<file path="src/rtl/crack_pkg.sv">
// Shared types and constants for the crack result controller and its
// seven-segment display decoders.
package crack_pkg;

    // Controller sequencing states, from launch request to result display.
    typedef enum logic [3:0] {
        IDLE,
        WAIT_RDY,
        LAUNCH,
        WAIT_BUSY,
        WAIT_DONE,
        RD_LEN,
        RD_BYTE,
        SEND,
        DONE
    } crs_state_t;

    // What the six digits are showing: nothing, a "no key" dash, or the key.
    typedef enum logic [1:0] {
        DISP_BLANK,
        DISP_DASH,
        DISP_KEY
    } disp_mode_t;

    // The length prefix of the recovered plaintext sits at PT address 0.
    localparam logic [7:0] LEN_ADDR = 8'd0;

    // Segment patterns are active-high here, bit 0 = a ... bit 6 = g.
    // Polarity for the board is applied in the decoder.
    localparam logic [6:0] SEG_BLANK = 7'h00;
    localparam logic [6:0] SEG_DASH  = 7'h40;

    // Hex digit glyphs 0..F; entry 15 is listed first so that
    // SEG_TABLE[n] selects the glyph for nibble n.
    localparam logic [15:0][6:0] SEG_TABLE = {
        7'h71, 7'h79, 7'h5E, 7'h39, 7'h7C, 7'h77, 7'h6F, 7'h7F,
        7'h07, 7'h7D, 7'h6D, 7'h66, 7'h4F, 7'h5B, 7'h06, 7'h3F
    };

endpackage

</file>
<file path="src/rtl/hex7seg.sv">
// Combinational nibble to seven-segment decoder with blank and dash modes.
module hex7seg
    import crack_pkg::*;
#(
    parameter bit ACTIVE_LOW = 1'b1
) (
    input  logic [3:0]  nibble_i,
    input  disp_mode_t  mode_i,
    output logic [6:0]  seg_o
);

    logic [6:0] segOn;

    // Pick the active-high glyph for the current display mode, then apply board polarity.
    always_comb begin
        segOn = SEG_BLANK;
        case (mode_i)
            DISP_DASH: segOn = SEG_DASH;
            DISP_KEY:  segOn = SEG_TABLE[nibble_i];
            default:   segOn = SEG_BLANK;
        endcase
        seg_o = ACTIVE_LOW ? ~segOn : segOn;
    end

endmodule

</file>
<file path="src/rtl/crack_result_ctrl.sv">
// Launches the key cracker, waits for its result, latches and displays the
// key, and streams the length-prefixed plaintext out of PT memory.
module crack_result_ctrl
    import crack_pkg::*;
#(
    parameter int PT_RD_LAT      = 1,
    parameter int SEG_ACTIVE_LOW = 1
) (
    input  logic        clk,
    input  logic        rst,
    input  logic        start,
    output logic        busy,
    output logic        crk_en,
    input  logic        crk_rdy,
    input  logic [23:0] crk_key,
    input  logic        crk_key_valid,
    output logic [7:0]  pt_addr,
    input  logic [7:0]  pt_rddata,
    output logic [7:0]  out_data,
    output logic        out_valid,
    input  logic        out_ready,
    output logic        found,
    output logic        done,
    output logic [23:0] key_q,
    output logic [6:0]  hex0,
    output logic [6:0]  hex1,
    output logic [6:0]  hex2,
    output logic [6:0]  hex3,
    output logic [6:0]  hex4,
    output logic [6:0]  hex5
);

    // Read data is captured when the wait counter reaches this value.
    localparam logic [1:0] LAT_LAST = 2'(PT_RD_LAT);

    crs_state_t  state_q,    state_d;
    logic        found_q,    found_d;
    logic [23:0] key_d;
    logic [7:0]  len_q,      len_d;
    logic [8:0]  idx_q,      idx_d;
    logic [1:0]  latCnt_q,   latCnt_d;
    logic [7:0]  ptAddr_q,   ptAddr_d;
    logic [7:0]  outData_q,  outData_d;
    logic        outValid_q, outValid_d;
    disp_mode_t  dispMode_q, dispMode_d;
    logic [8:0]  nextIdx;

    assign nextIdx = idx_q + 9'd1;

    // Next-state and datapath updates for the launch / wait / stream sequence.
    always_comb begin
        state_d    = state_q;
        found_d    = found_q;
        key_d      = key_q;
        len_d      = len_q;
        idx_d      = idx_q;
        latCnt_d   = latCnt_q;
        ptAddr_d   = ptAddr_q;
        outData_d  = outData_q;
        outValid_d = outValid_q;
        dispMode_d = dispMode_q;

        case (state_q)
            IDLE: begin
                if (start) begin
                    state_d = WAIT_RDY;
                    found_d = 1'b0;
                end
            end
            WAIT_RDY: begin
                if (crk_rdy) begin
                    state_d = LAUNCH;
                end
            end
            LAUNCH: begin
                state_d = WAIT_BUSY;
            end
            WAIT_BUSY: begin
                if (!crk_rdy) begin
                    state_d = WAIT_DONE;
                end
            end
            WAIT_DONE: begin
                if (crk_rdy) begin
                    found_d = crk_key_valid;
                    if (crk_key_valid) begin
                        key_d      = crk_key;
                        dispMode_d = DISP_KEY;
                        ptAddr_d   = LEN_ADDR;
                        latCnt_d   = 2'd0;
                        state_d    = RD_LEN;
                    end else begin
                        dispMode_d = DISP_DASH;
                        state_d    = DONE;
                    end
                end
            end
            RD_LEN: begin
                if (latCnt_q == LAT_LAST) begin
                    len_d = pt_rddata;
                    idx_d = 9'd1;
                    if (pt_rddata == 8'd0) begin
                        state_d = DONE;
                    end else begin
                        ptAddr_d = 8'd1;
                        latCnt_d = 2'd0;
                        state_d  = RD_BYTE;
                    end
                end else begin
                    latCnt_d = latCnt_q + 2'd1;
                end
            end
            RD_BYTE: begin
                if (latCnt_q == LAT_LAST) begin
                    outData_d  = pt_rddata;
                    outValid_d = 1'b1;
                    state_d    = SEND;
                end else begin
                    latCnt_d = latCnt_q + 2'd1;
                end
            end
            SEND: begin
                if (out_ready) begin
                    outValid_d = 1'b0;
                    if (idx_q == {1'b0, len_q}) begin
                        state_d = DONE;
                    end else begin
                        idx_d    = nextIdx;
                        ptAddr_d = nextIdx[7:0];
                        latCnt_d = 2'd0;
                        state_d  = RD_BYTE;
                    end
                end
            end
            DONE: begin
                if (start) begin
                    found_d = 1'b0;
                    state_d = WAIT_RDY;
                end
            end
            default: begin
                state_d = IDLE;
            end
        endcase
    end

    // State and datapath registers; reset abandons any run or stream in progress.
    always_ff @(posedge clk) begin
        if (rst) begin
            state_q    <= IDLE;
            found_q    <= 1'b0;
            key_q      <= 24'd0;
            len_q      <= 8'd0;
            idx_q      <= 9'd0;
            latCnt_q   <= 2'd0;
            ptAddr_q   <= 8'd0;
            outData_q  <= 8'd0;
            outValid_q <= 1'b0;
            dispMode_q <= DISP_BLANK;
        end else begin
            state_q    <= state_d;
            found_q    <= found_d;
            key_q      <= key_d;
            len_q      <= len_d;
            idx_q      <= idx_d;
            latCnt_q   <= latCnt_d;
            ptAddr_q   <= ptAddr_d;
            outData_q  <= outData_d;
            outValid_q <= outValid_d;
            dispMode_q <= dispMode_d;
        end
    end

    assign crk_en    = (state_q == LAUNCH);
    assign busy      = (state_q != IDLE) && (state_q != DONE);
    assign done      = (state_q == DONE);
    assign found     = found_q;
    assign pt_addr   = ptAddr_q;
    assign out_data  = outData_q;
    assign out_valid = outValid_q;

    logic [6:0] segs [6];

    for (genvar g = 0; g < 6; g++) begin : g_hex
        hex7seg #(
            .ACTIVE_LOW(SEG_ACTIVE_LOW != 0)
        ) u_hex (
            .nibble_i(key_q[4*g +: 4]),
            .mode_i  (dispMode_q),
            .seg_o   (segs[g])
        );
    end

    assign hex0 = segs[0];
    assign hex1 = segs[1];
    assign hex2 = segs[2];
    assign hex3 = segs[3];
    assign hex4 = segs[4];
    assign hex5 = segs[5];

endmodule

</file>
<file path="config.mk">
export PLATFORM = ihp-sg13g2
export DESIGN_NAME = crack_result_ctrl
export DESIGN_NICKNAME = d
export VERILOG_FILES = /design/src/rtl/crack_pkg.sv /design/src/rtl/hex7seg.sv /design/src/rtl/crack_result_ctrl.sv
export SDC_FILE = /design/constraint.sdc
export NUM_CORES = 1
export LEC_CHECK = 0
export ABC_AREA = 0
export BUFFER_PORTS_ARGS = -buffer_cell sg13g2_buf_2
export CORE_MARGIN = 25
export CORE_UTILIZATION = 50
export DETAILED_ROUTE_END_ITERATION = 16
export GPL_ROUTABILITY_DRIVEN = 1
export PLACE_DENSITY_LB_ADDON = 0.1
export SLEW_MARGIN = 20
export SYNTH_ARGS = -nofsm -noshare
export SYNTH_HDL_FRONTEND = slang
export SYNTH_SLANG_ARGS = --single-unit
</file>
<file path="constraint.sdc">
create_clock -name clk -period 1.57 [get_ports clk]
set_input_delay 0.314 -clock clk [delete_from_list [all_inputs] [get_ports clk]]
set_output_delay 0.314 -clock clk [all_outputs]
set_load 0.05 [all_outputs]
</file>
==> run_results.csv, run 1 <==
group,metric,value,unit
job,cap_violations,0,
placement,hpwl,21.02,mm
sta,hold_viol_final,0,
floorplan,io-pin-count,125,
logic_synthesis,yosysTopAreaCellShare,0.4413,
floorplan,fp-row-count,40,
status,status,"finished with violations",
route,wl,26.14,mm
logic_synthesis,synthFlopType,"dfrbpq_1",
floorplan,die_w,205.6,um
critical_path,path_class,"reg2out",
sta,finalSetupViolCount,0,
power_and_ir_drop,clkPwrFrac,0.305,
clock_network,clk_pin_slew,0.03,ns
min_path,hold_class,"in2reg",
min_path,worstHoldPathCells,3,
grt,grt_max_degree,17,
clock_network,numCtsBuffers,17,
grt,grt_pass1_wl,40.88,mm
sta,relSlewSlack,0.8755,
power_and_ir_drop,power_density,496.5,mW/mm^2
sta,fin_crit_sh,0.9442,
min_path,hp-start,"pt_rddata[3]",
critical_path,r2r_setup_slack,0.11,ns
logic_synthesis,synth_area_leader_cell,"dfrbpq_1",
critical_path,reg2reg_depth,7,
sta,tightestPinTransition,0.3121,ns
route,vias,6214,
grt,grt_pass1_vias,6368,
critical_path,end_kind,"primary output",
sta,setup_slack,0.08760,ns
grt,overflow,0,
cells_and_area,layout-drive-gt1-share,0.1651,
logic_synthesis,synth.avg_cell_area,15.11,sq um
status,violations,"max-fanout violations",
power_and_ir_drop,pwr-share-comb,0.177,
logic_synthesis,ys_seq_area_frac,0.4413,
min_path,hold-path-endpoint,"out_data[3]",
clock_network,cts-root-buf,"buf_8",
critical_path,cp.arrival,1.17,ns
clock_network,cts_setup_buffers,0,
logic_synthesis,syn_inst,801,
sta,drv_fanout,1,
clock_network,cts_htree_levels,4,
cells_and_area,nets,1176,
clock_network,cts.sinks,109,
cells_and_area,layoutNonFillerInstCount,1139,
placement,port_buffers,124,
route,dr.pass1.iters,6,
placement,dpl.cell_count,1119,
logic_synthesis,syn_area,0.01210,sq mm
sta,slew_viol_final,0,
cells_and_area,area_growth,26.33,%
power_and_ir_drop,p_sw,1.721,mW
floorplan,dieArea,0.04226,sq mm
route,drc,0,
power_and_ir_drop,ir_drop,10550,uV
critical_path,setup.worst_path.start_class,"flop",
sta,skew,0.01436,ns
floorplan,start_util,0.5162,
cells_and_area,insertedDiodeCount,0,
route,vias_per_cell,5.456,
clock_network,clock_latency,0.31,ns
cells_and_area,most-common-layout-cells,"buf_2 (131), buf_1 (131), nand2_1 (130)",
route,drtAntennaViolNets,0,
clock_network,tritoncts,"built",
logic_synthesis,synth_warnings,1,
sta,fmax,674.6,MHz
logic_synthesis,ys_seq_elements,109,
route,drt_iter0_markers,349,
grt,antenna_found_initial,0,
critical_path,r2r_start,"state_q[3]",
floorplan,taps,0,
logic_synthesis,ys_top_cells_by_area,"dfrbpq_1 (44%), nand2_1 (7.8%), mux2_1 (5.5%)",
power_and_ir_drop,finalPower,7.590,mW
critical_path,path_max_fanout,8,
placement,gp_congestion,0.5605,
floorplan,coreArea,0.02344,sq mm
placement,post-place-ws,-0.03212,ns
route,wl_per_cell,22.95,um
floorplan,die_y,205.6,um
power_and_ir_drop,netSwitchingFraction,0.2267,
power_and_ir_drop,sequentialPowerShare,0.518,
power_and_ir_drop,intPower,5.869,mW
sta,rsz0062_at_grt,"no",
clock_network,cts_max_path_buffers,2,
sta,min_period,1.482,ns
grt,grt_use_total,0.08325,
power_and_ir_drop,p_leak,579.8,nW
clock_network,cts_hold_buf,0,
sta,fin_setup_tns,0,ns
logic_synthesis,ys_types,40,
critical_path,cp.required,1.26,ns
cells_and_area,final_core_util,0.6521,
[power groups by stage]
stage	Clock [mW]	Sequential, mW	Combinational, mW
global route	2.47	3.94	1.48
CTS	2.37	3.93	1.34
finish	2.32	3.93	1.35
global placement	0	3.96	1.33
detailed placement	0	3.96	1.33
floorplan	0	3.97	0.984
[metrics by stage]
step / instance area (sq um) / hold slack [ns]
5_1_grt: 15290 / 0.2040
6_report: 15290 / 0.2086
3_3_place_gp: 14470 / 0.2870
2_1_floorplan: 12880 / 0.2722
4_1_cts: 15240 / 0.1841
3_5_place_dp: 14470 / 0.2952
[cells in the mapped netlist, drive strengths merged (15+ instances only)]
cell	n
a21oi	70
and2	24
buf	66
dfrbpq	109
inv	46
mux2	38
nand2	136
nand3	26
nand4	23
nor2	50
nor2b	21
nor3	45
o21ai	41
xnor2	16
xor2	15
[kinds of logic after synthesis]
logic type | count (synthesis) | share of synthesized area
compound gates | 142 | 0.1169
xor+xnor | 31 | 0.03719
buf+inv | 112 | 0.08472
flops | 109 | 0.4413
mux | 38 | 0.05713
other cells | 1 | 0.0005998
simple gates | 368 | 0.2621
[metal layers]
metal / vias to the layer above / routed length, um / part of all wire / track usage
Metal1: 3362 / - / - / -
Metal2: 2741 / 14290 / 0.55 / 0.2111
Metal3: 107 / 11160 / 0.43 / 0.1273
Metal4: 4 / 591 / 0.023 / 0.002713
Metal5: - / 92 / 0.0035 / 0.001075
[cell type report]
type                       count  area [sq um]
sequential                   109          5340
timing repair buffer         276          2379
fill                        1289          8156
inverter                      46         275.8
multi-input combinational    579          5735
clock inverter                 3         16.33
clock buffer                  17         749.3
tie                          109         791.1
[critical path, cell delays in order (launching register included)]
cell and delay [ns]:
dfrbpq_1 0.21, buf_2 0.14, inv_1 0.07, buf_1 0.15, nor3_1 0.13, buf_2 0.17
[repair_timing]
item | in CTS | in global routing
resized for setup | 3 | 9
pin swaps | 0 | 0
endpoints found under the hold margin | 0 | 0
setup endpoints to repair | 11 | 17
[worst max-delay path by stage]
stage / startpoint / endpoint / slack, ns / cells after the start
floorplan: state_q[1] / done / 0.04 / 6
global placement: crk_rdy / flop / -0.02 / 9
detailed placement: crk_rdy / flop / -0.03 / 10
CTS: state_q[1] / crk_en / 0.004 / 5
global route: state_q[1] / crk_en / 0.003 / 5
finish: state_q[1] / crk_en / 0.09 / 5
(Power assumes the default switching activity.)
==> inputs of run 2 (changes only) <==
--- a/config.mk
+++ b/config.mk
@@ -6,12 +6,12 @@
 export NUM_CORES = 1
 export LEC_CHECK = 0
 export ABC_AREA = 0
-export BUFFER_PORTS_ARGS = -buffer_cell sg13g2_buf_2
+export BUFFER_PORTS_ARGS = -buffer_cell sg13g2_buf_4
 export CORE_MARGIN = 25
 export CORE_UTILIZATION = 50
 export DETAILED_ROUTE_END_ITERATION = 16
 export GPL_ROUTABILITY_DRIVEN = 1
-export PLACE_DENSITY_LB_ADDON = 0.1
+export PLACE_DENSITY_LB_ADDON = 0.3
 export SLEW_MARGIN = 20
 export SYNTH_ARGS = -nofsm -noshare
 export SYNTH_HDL_FRONTEND = slang
==> constraint.sdc (replaced) <==
create_clock -name clk -period 1.57 [get_ports clk]
set_input_delay 0.0785 -clock clk [delete_from_list [all_inputs] [get_ports clk]]
set_output_delay 0.0785 -clock clk [all_outputs]
set_load 0.05 [all_outputs]
==> run_results.csv, run 2 (synthesized netlist as in run 1, its figures left out) <==
group,metric,value,unit
status,status,"finished with violations",
status,violations,"max-fanout violations",
clock_network,cts_max_path_buffers,2,
min_path,hold-path-endpoint,"dispMode_q[0]",
power_and_ir_drop,pwr-share-comb,0.184,
critical_path,r2r_start,"state_q[3]",
clock_network,clock_latency,0.30,ns
critical_path,crit_chain,"or2_1, nor3_2, buf_8, buf_1, mux2_2, nand2_2, inv_4, nor3_1, a221oi_1",
power_and_ir_drop,sequentialPowerShare,0.514,
route,drc,0,
grt,grt_max_degree,17,
cells_and_area,register_area,0.005340,sq mm
route,drtAntennaViolNets,0,
min_path,hold_class,"in2reg",
route,dr.pass1.iters,5,
power_and_ir_drop,ir_drop,7334,uV
floorplan,fp-row-count,40,
floorplan,io-pin-count,125,
sta,min_period,1.475,ns
floorplan,start_util,0.5162,
power_and_ir_drop,netSwitchingFraction,0.2241,
power_and_ir_drop,clkPwrFrac,0.301,
cells_and_area,postLayoutCellArea,0.01547,sq mm
sta,finalSetupViolCount,0,
floorplan,die_w,205.6,um
job,cap_violations,0,
critical_path,path_max_fanout,8,
sta,drv_fanout,1,
critical_path,crit_path_start,"state_q[3]",
clock_network,clk_pin_slew,0.03,ns
placement,postPlaceCellArea,0.01452,sq mm
grt,grt_use_total,0.08137,
critical_path,cp.required,1.73,ns
min_path,hp-start,"crk_key_valid",
cells_and_area,nets,1108,
route,drt_iter0_markers,390,
grt,grt_pass1_vias,6034,
clock_network,numCtsBuffers,17,
floorplan,coreArea,0.02344,sq mm
clock_network,cts.sinks,109,
critical_path,cp.arrival,1.63,ns
clock_network,tritoncts,"built",
min_path,worstHoldPathCells,4,
sta,hold_viol_final,0,
floorplan,die_y,205.6,um
power_and_ir_drop,p_leak,596.0,nW
critical_path,max_stage_delay,0.23,ns
grt,antenna_found_initial,0,
critical_path,slowest_stage,"mux2_2",
critical_path,cp_num_buf_inv,3,
cells_and_area,multiInputGateArea,0.005743,sq mm
critical_path,crit_family,"simple AND/OR/NAND/NOR gates",
floorplan,dieArea,0.04226,sq mm
route,wl,25.51,mm
sta,tightestPinTransition,0.3926,ns
critical_path,r2r_setup_slack,0.1,ns
grt,overflow,0,
grt,grt_pass1_wl,39.71,mm
placement,hpwl,20.40,mm
cells_and_area,insertedDiodeCount,0,
cells_and_area,most-common-layout-cells,"nand2_1 (130), buf_4 (125), dfrbpq_1 (109), tiehi (109), a21oi_1 (69)",
sta,fin_crit_sh,0.9393,
placement,gp_congestion,0.5554,
route,vias_per_cell,5.660,
clock_network,cts-root-buf,"buf_8",
cells_and_area,area_growth,27.85,%
power_and_ir_drop,intPower,5.924,mW
critical_path,path_class,"reg2reg",
critical_path,setup.worst_path.start_class,"flop",
power_and_ir_drop,p_sw,1.712,mW
sta,fmax,678.1,MHz
route,wl_per_cell,23.82,um
route,vias,6062,
critical_path,reg2reg_depth,9,
sta,fin_setup_tns,0,ns
clock_network,cts_htree_levels,4,
cells_and_area,layout-drive-gt1-share,0.1718,
critical_path,end_kind,"flop",
cells_and_area,final_common_cell,"nand2_1",
cells_and_area,nFillCells,1186,
cells_and_area,final_core_util,0.6599,
sta,slew_viol_final,0,
placement,port_buffers,124,
power_and_ir_drop,power_density,493.6,mW/mm^2
sta,skew,0.005692,ns
sta,relSlewSlack,0.8434,
sta,whs,0.01444,ns
floorplan,taps,0,
## run 2: cell types whose count changed in the layout (fill, tap and decap cells not counted), sizes merged
| cell | before | now |
|---|---|---|
| dlygate4sd3 | 0 | 9 |
| buf | 293 | 216 |
## run 2: routing by layer
layer | wire [um] | part of all wire | vias to the layer above | track usage
Metal2 | 13650 | 0.54 | 2702 | 0.2081
Metal5 | 21 | 0.00082 | - | 0
Metal4 | 742 | 0.029 | 3 | 0
Metal1 | - | - | 3216 | -
Metal3 | 11100 | 0.43 | 141 | 0.1262
## run 2: per-stage QoR
step,setup WS (ns),total power [mW],std cells
floorplan,0.1843,4.952,909
global placement,0.1020,5.321,1040
detailed placement,0.09268,5.329,1040
CTS,0.08519,7.670,1069
global route,-0.007663,7.917,1071
finish,0.09524,7.637,1071
## run 2: how the worst max path moves through the flow
| stage | to | cells after the start | slack [ns] |
|---|---|---|---|
| 2_1_floorplan | flop | 11 | 0.18 |
| 3_3_place_gp | flop | 10 | 0.10 |
| 3_5_place_dp | flop | 10 | 0.09 |
| 4_1_cts | flop | 10 | 0.09 |
| 5_1_grt | flop | 9 | -0.008 |
| 6_report | flop | 9 | 0.1 |
## run 2: worst reg2reg max path, stage delays in order (launching register included)
cell and delay, ns:
dfrbpq_1 0.21, or2_1 0.14, nor3_2 0.13, buf_8 0.12
buf_1 0.14, mux2_2 0.23, nand2_2 0.08, inv_4 0.05
nor3_1 0.15, a221oi_1 0.08
## run 2: power groups by stage
stage                     sequential, mW  clock, mW  combinational (mW)
after global routing                3.94       2.44                1.54
after floorplan                     3.97          0               0.984
after global placement              3.95          0                1.37
after detailed placement            3.96          0                1.37
final                               3.93       2.30                1.41
after CTS                           3.93       2.35                1.39
## run 2: what timing repair did
item,in CTS,in global routing
setup buffers,0,2
hold buffers,9,0
endpoints found under the setup margin,0,14
hold endpoints to repair,17,0
resized for setup,0,7
## run 2: final cells by class
cell class,count,share of cell area
Timing Repair Buffer,208,0.1651
Multi-Input combinational cell,579,0.3712
Clock inverter,3,0.001056
Inverter,46,0.01783
Tie cell,109,0.05114
Clock buffer,17,0.04844
Sequential cell,109,0.3452
==> inputs of run 3 (changes only) <==
--- a/config.mk
+++ b/config.mk
@@ -12,6 +12,7 @@
 export DETAILED_ROUTE_END_ITERATION = 16
 export GPL_ROUTABILITY_DRIVEN = 1
 export PLACE_DENSITY_LB_ADDON = 0.3
+export RECOVER_POWER = 100
 export SLEW_MARGIN = 20
 export SYNTH_ARGS = -nofsm -noshare
 export SYNTH_HDL_FRONTEND = slang
==> constraint.sdc (replaced) <==
create_clock -name clk -period 1.6 [get_ports clk]
set_input_delay 0.08 -clock clk [delete_from_list [all_inputs] [get_ports clk]]
set_output_delay 0.08 -clock clk [all_outputs]
set_load 0.05 [all_outputs]
==> run_results.csv, run 3 (synthesized netlist as in run 1, its figures left out) <==
group,metric,value,unit
status,status,"finished with violations",
status,violations,"max-fanout violations",
cells_and_area,nets,1109,
critical_path,path_max_fanout,8,
route,wl,25.84,mm
power_and_ir_drop,power_density,497.1,mW/mm^2
sta,relSlewSlack,0.8464,
route,drt_iter0_markers,446,
critical_path,cp.required,1.77,ns
floorplan,coreArea,0.02344,sq mm
cells_and_area,register_area,0.005342,sq mm
cells_and_area,final_common_cell,"buf_1",
critical_path,end_kind,"flop",
sta,finalSetupViolCount,0,
sta,hold_viol_final,0,
sta,skew,0.005815,ns
route,dr.pass1.iters,4,
grt,grt_use_total,0.08171,
placement,port_buffers,124,
critical_path,path_class,"reg2reg",
clock_network,clock_latency,0.30,ns
cells_and_area,most-common-layout-cells,"buf_1 (151), nand2_1 (130), tiehi (109)",
sta,fmax,665.1,MHz
grt,grt_pass1_wl,40.05,mm
floorplan,fp-row-count,40,
clock_network,cts.sinks,109,
route,wl_metal3,11.46,mm
sta,fin_setup_tns,0,ns
min_path,hold_class,"in2reg",
sta,min_period,1.504,ns
placement,gp_congestion,0.5514,
clock_network,clk_pin_slew,0.03,ns
job,cap_violations,0,
route,drtAntennaViolNets,0,
critical_path,setup.worst_path.start_class,"flop",
route,vias,5971,
sta,tightestPinTransition,0.3851,ns
floorplan,dieArea,0.04226,sq mm
cells_and_area,layout-drive-gt1-share,0.08396,
placement,hpwl,20.57,mm
floorplan,die_w,205.6,um
power_and_ir_drop,p_leak,610.9,nW
sta,drv_fanout,1,
route,wl_metal4,627,um
sta,rsz0062_at_grt,"no",
placement,postPlaceCellArea,0.01453,sq mm
critical_path,cp.arrival,1.67,ns
clock_network,numCtsBuffers,17,
floorplan,taps,0,
cells_and_area,area_growth,22.69,%
floorplan,die_y,205.6,um
clock_network,cts_max_path_buffers,2,
grt,overflow,0,
clock_network,cts_htree_levels,4,
route,wirelength_metal2,13.75,mm
grt,antenna_found_initial,0,
power_and_ir_drop,ir_drop,14660,uV
route,drc,0,
sta,slew_viol_final,0,
clock_network,cts-root-buf,"buf_8",
critical_path,crit_chain,"nand3b_1, nor3_2, buf_1, buf_8, buf_1, mux2_1, nand2_2, inv_2, o21ai_1, a22oi_1",
grt,grt_max_degree,17,
clock_network,tritoncts,"built",
sta,fin_crit_sh,0.9397,
floorplan,start_util,0.5162,
cells_and_area,postLayoutCellArea,0.01485,sq mm
cells_and_area,insertedDiodeCount,0,
critical_path,critPathMostFrequentCell,"buf_1",
route,vias_per_cell,5.570,
route,wl_per_cell,24.10,um
cells_and_area,multiInputGateArea,0.005734,sq mm
cells_and_area,nFillCells,1263,
grt,grt_pass1_vias,5986,
critical_path,max_stage_delay,0.20,ns
critical_path,slowest_stage,"dfrbpq_2",
floorplan,io-pin-count,125,
[run 3: worst paths after layout]
| check | slack, ns | start | to | depth (start not counted) |
|---|---|---|---|---|
| hold / removal | 0.02 | crk_key_valid | dispMode_q[0] | 4 |
| setup / recovery | 0.1 | state_q[1] | flop | 10 |
| hold reg to reg | 0.30 | pt_addr[3] | pt_addr[3] | 2 |
| setup reg to reg | 0.1 | state_q[1] | flop | 10 |
[run 3: per-layer routing]
metal / track usage / vias to the layer above / share of wire
Metal4: 0 / 0 / 0.024
Metal2: 0.2061 / 2652 / 0.53
Metal3: 0.1290 / 98 / 0.44
Metal5: 0 / - / 0
Metal1: - / 3221 / -
[run 3: final cells by class]
class                   instances  share of cell area
multi-input cells             579              0.3862
flip-flops and latches        109              0.3598
repair buffers                209              0.1305
tie cells                     109             0.05329
clock buffers                  17             0.05048
inverters                      46             0.01858
clock inverters                 3            0.001100
[run 3: critical path, delay by kind of cell, from the launching register on]
family	cells	cell delay (ns)
and+or+nand+nor	3	0.42
buffers and inverters	4	0.37
DFF	1	0.20
muxes	1	0.19
AOI/OAI and AO/OA	2	0.18
[run 3: timing repair]
item                       4_1_cts  5_1_grt
setup buffers                    0        1
setup endpoints to repair        0       14
hold endpoints to repair        17        0
gates resized for setup          0        8
hold buffers                     9        0
[run 3: metrics by stage]
stage	setup slack [ns]	total power, mW	utilization	hold slack (ns)	cells
2_1_floorplan	0.2143	4.859	-	0.1858	909
3_3_place_gp	0.1415	5.213	0.6197	0.2602	1042
3_5_place_dp	0.08622	5.221	0.6197	0.2625	1042
4_1_cts	0.07186	7.522	0.6587	0.006200	1071
5_1_grt	0.003360	7.652	0.6333	0.02408	1072
6_report	0.09646	7.379	0.6333	0.02261	1072
[run 3: power by group]
group	switching (mW)	internal (mW)
Sequential	0.0682	3.78
Clock	0.760	1.50
Combinational	0.839	0.428
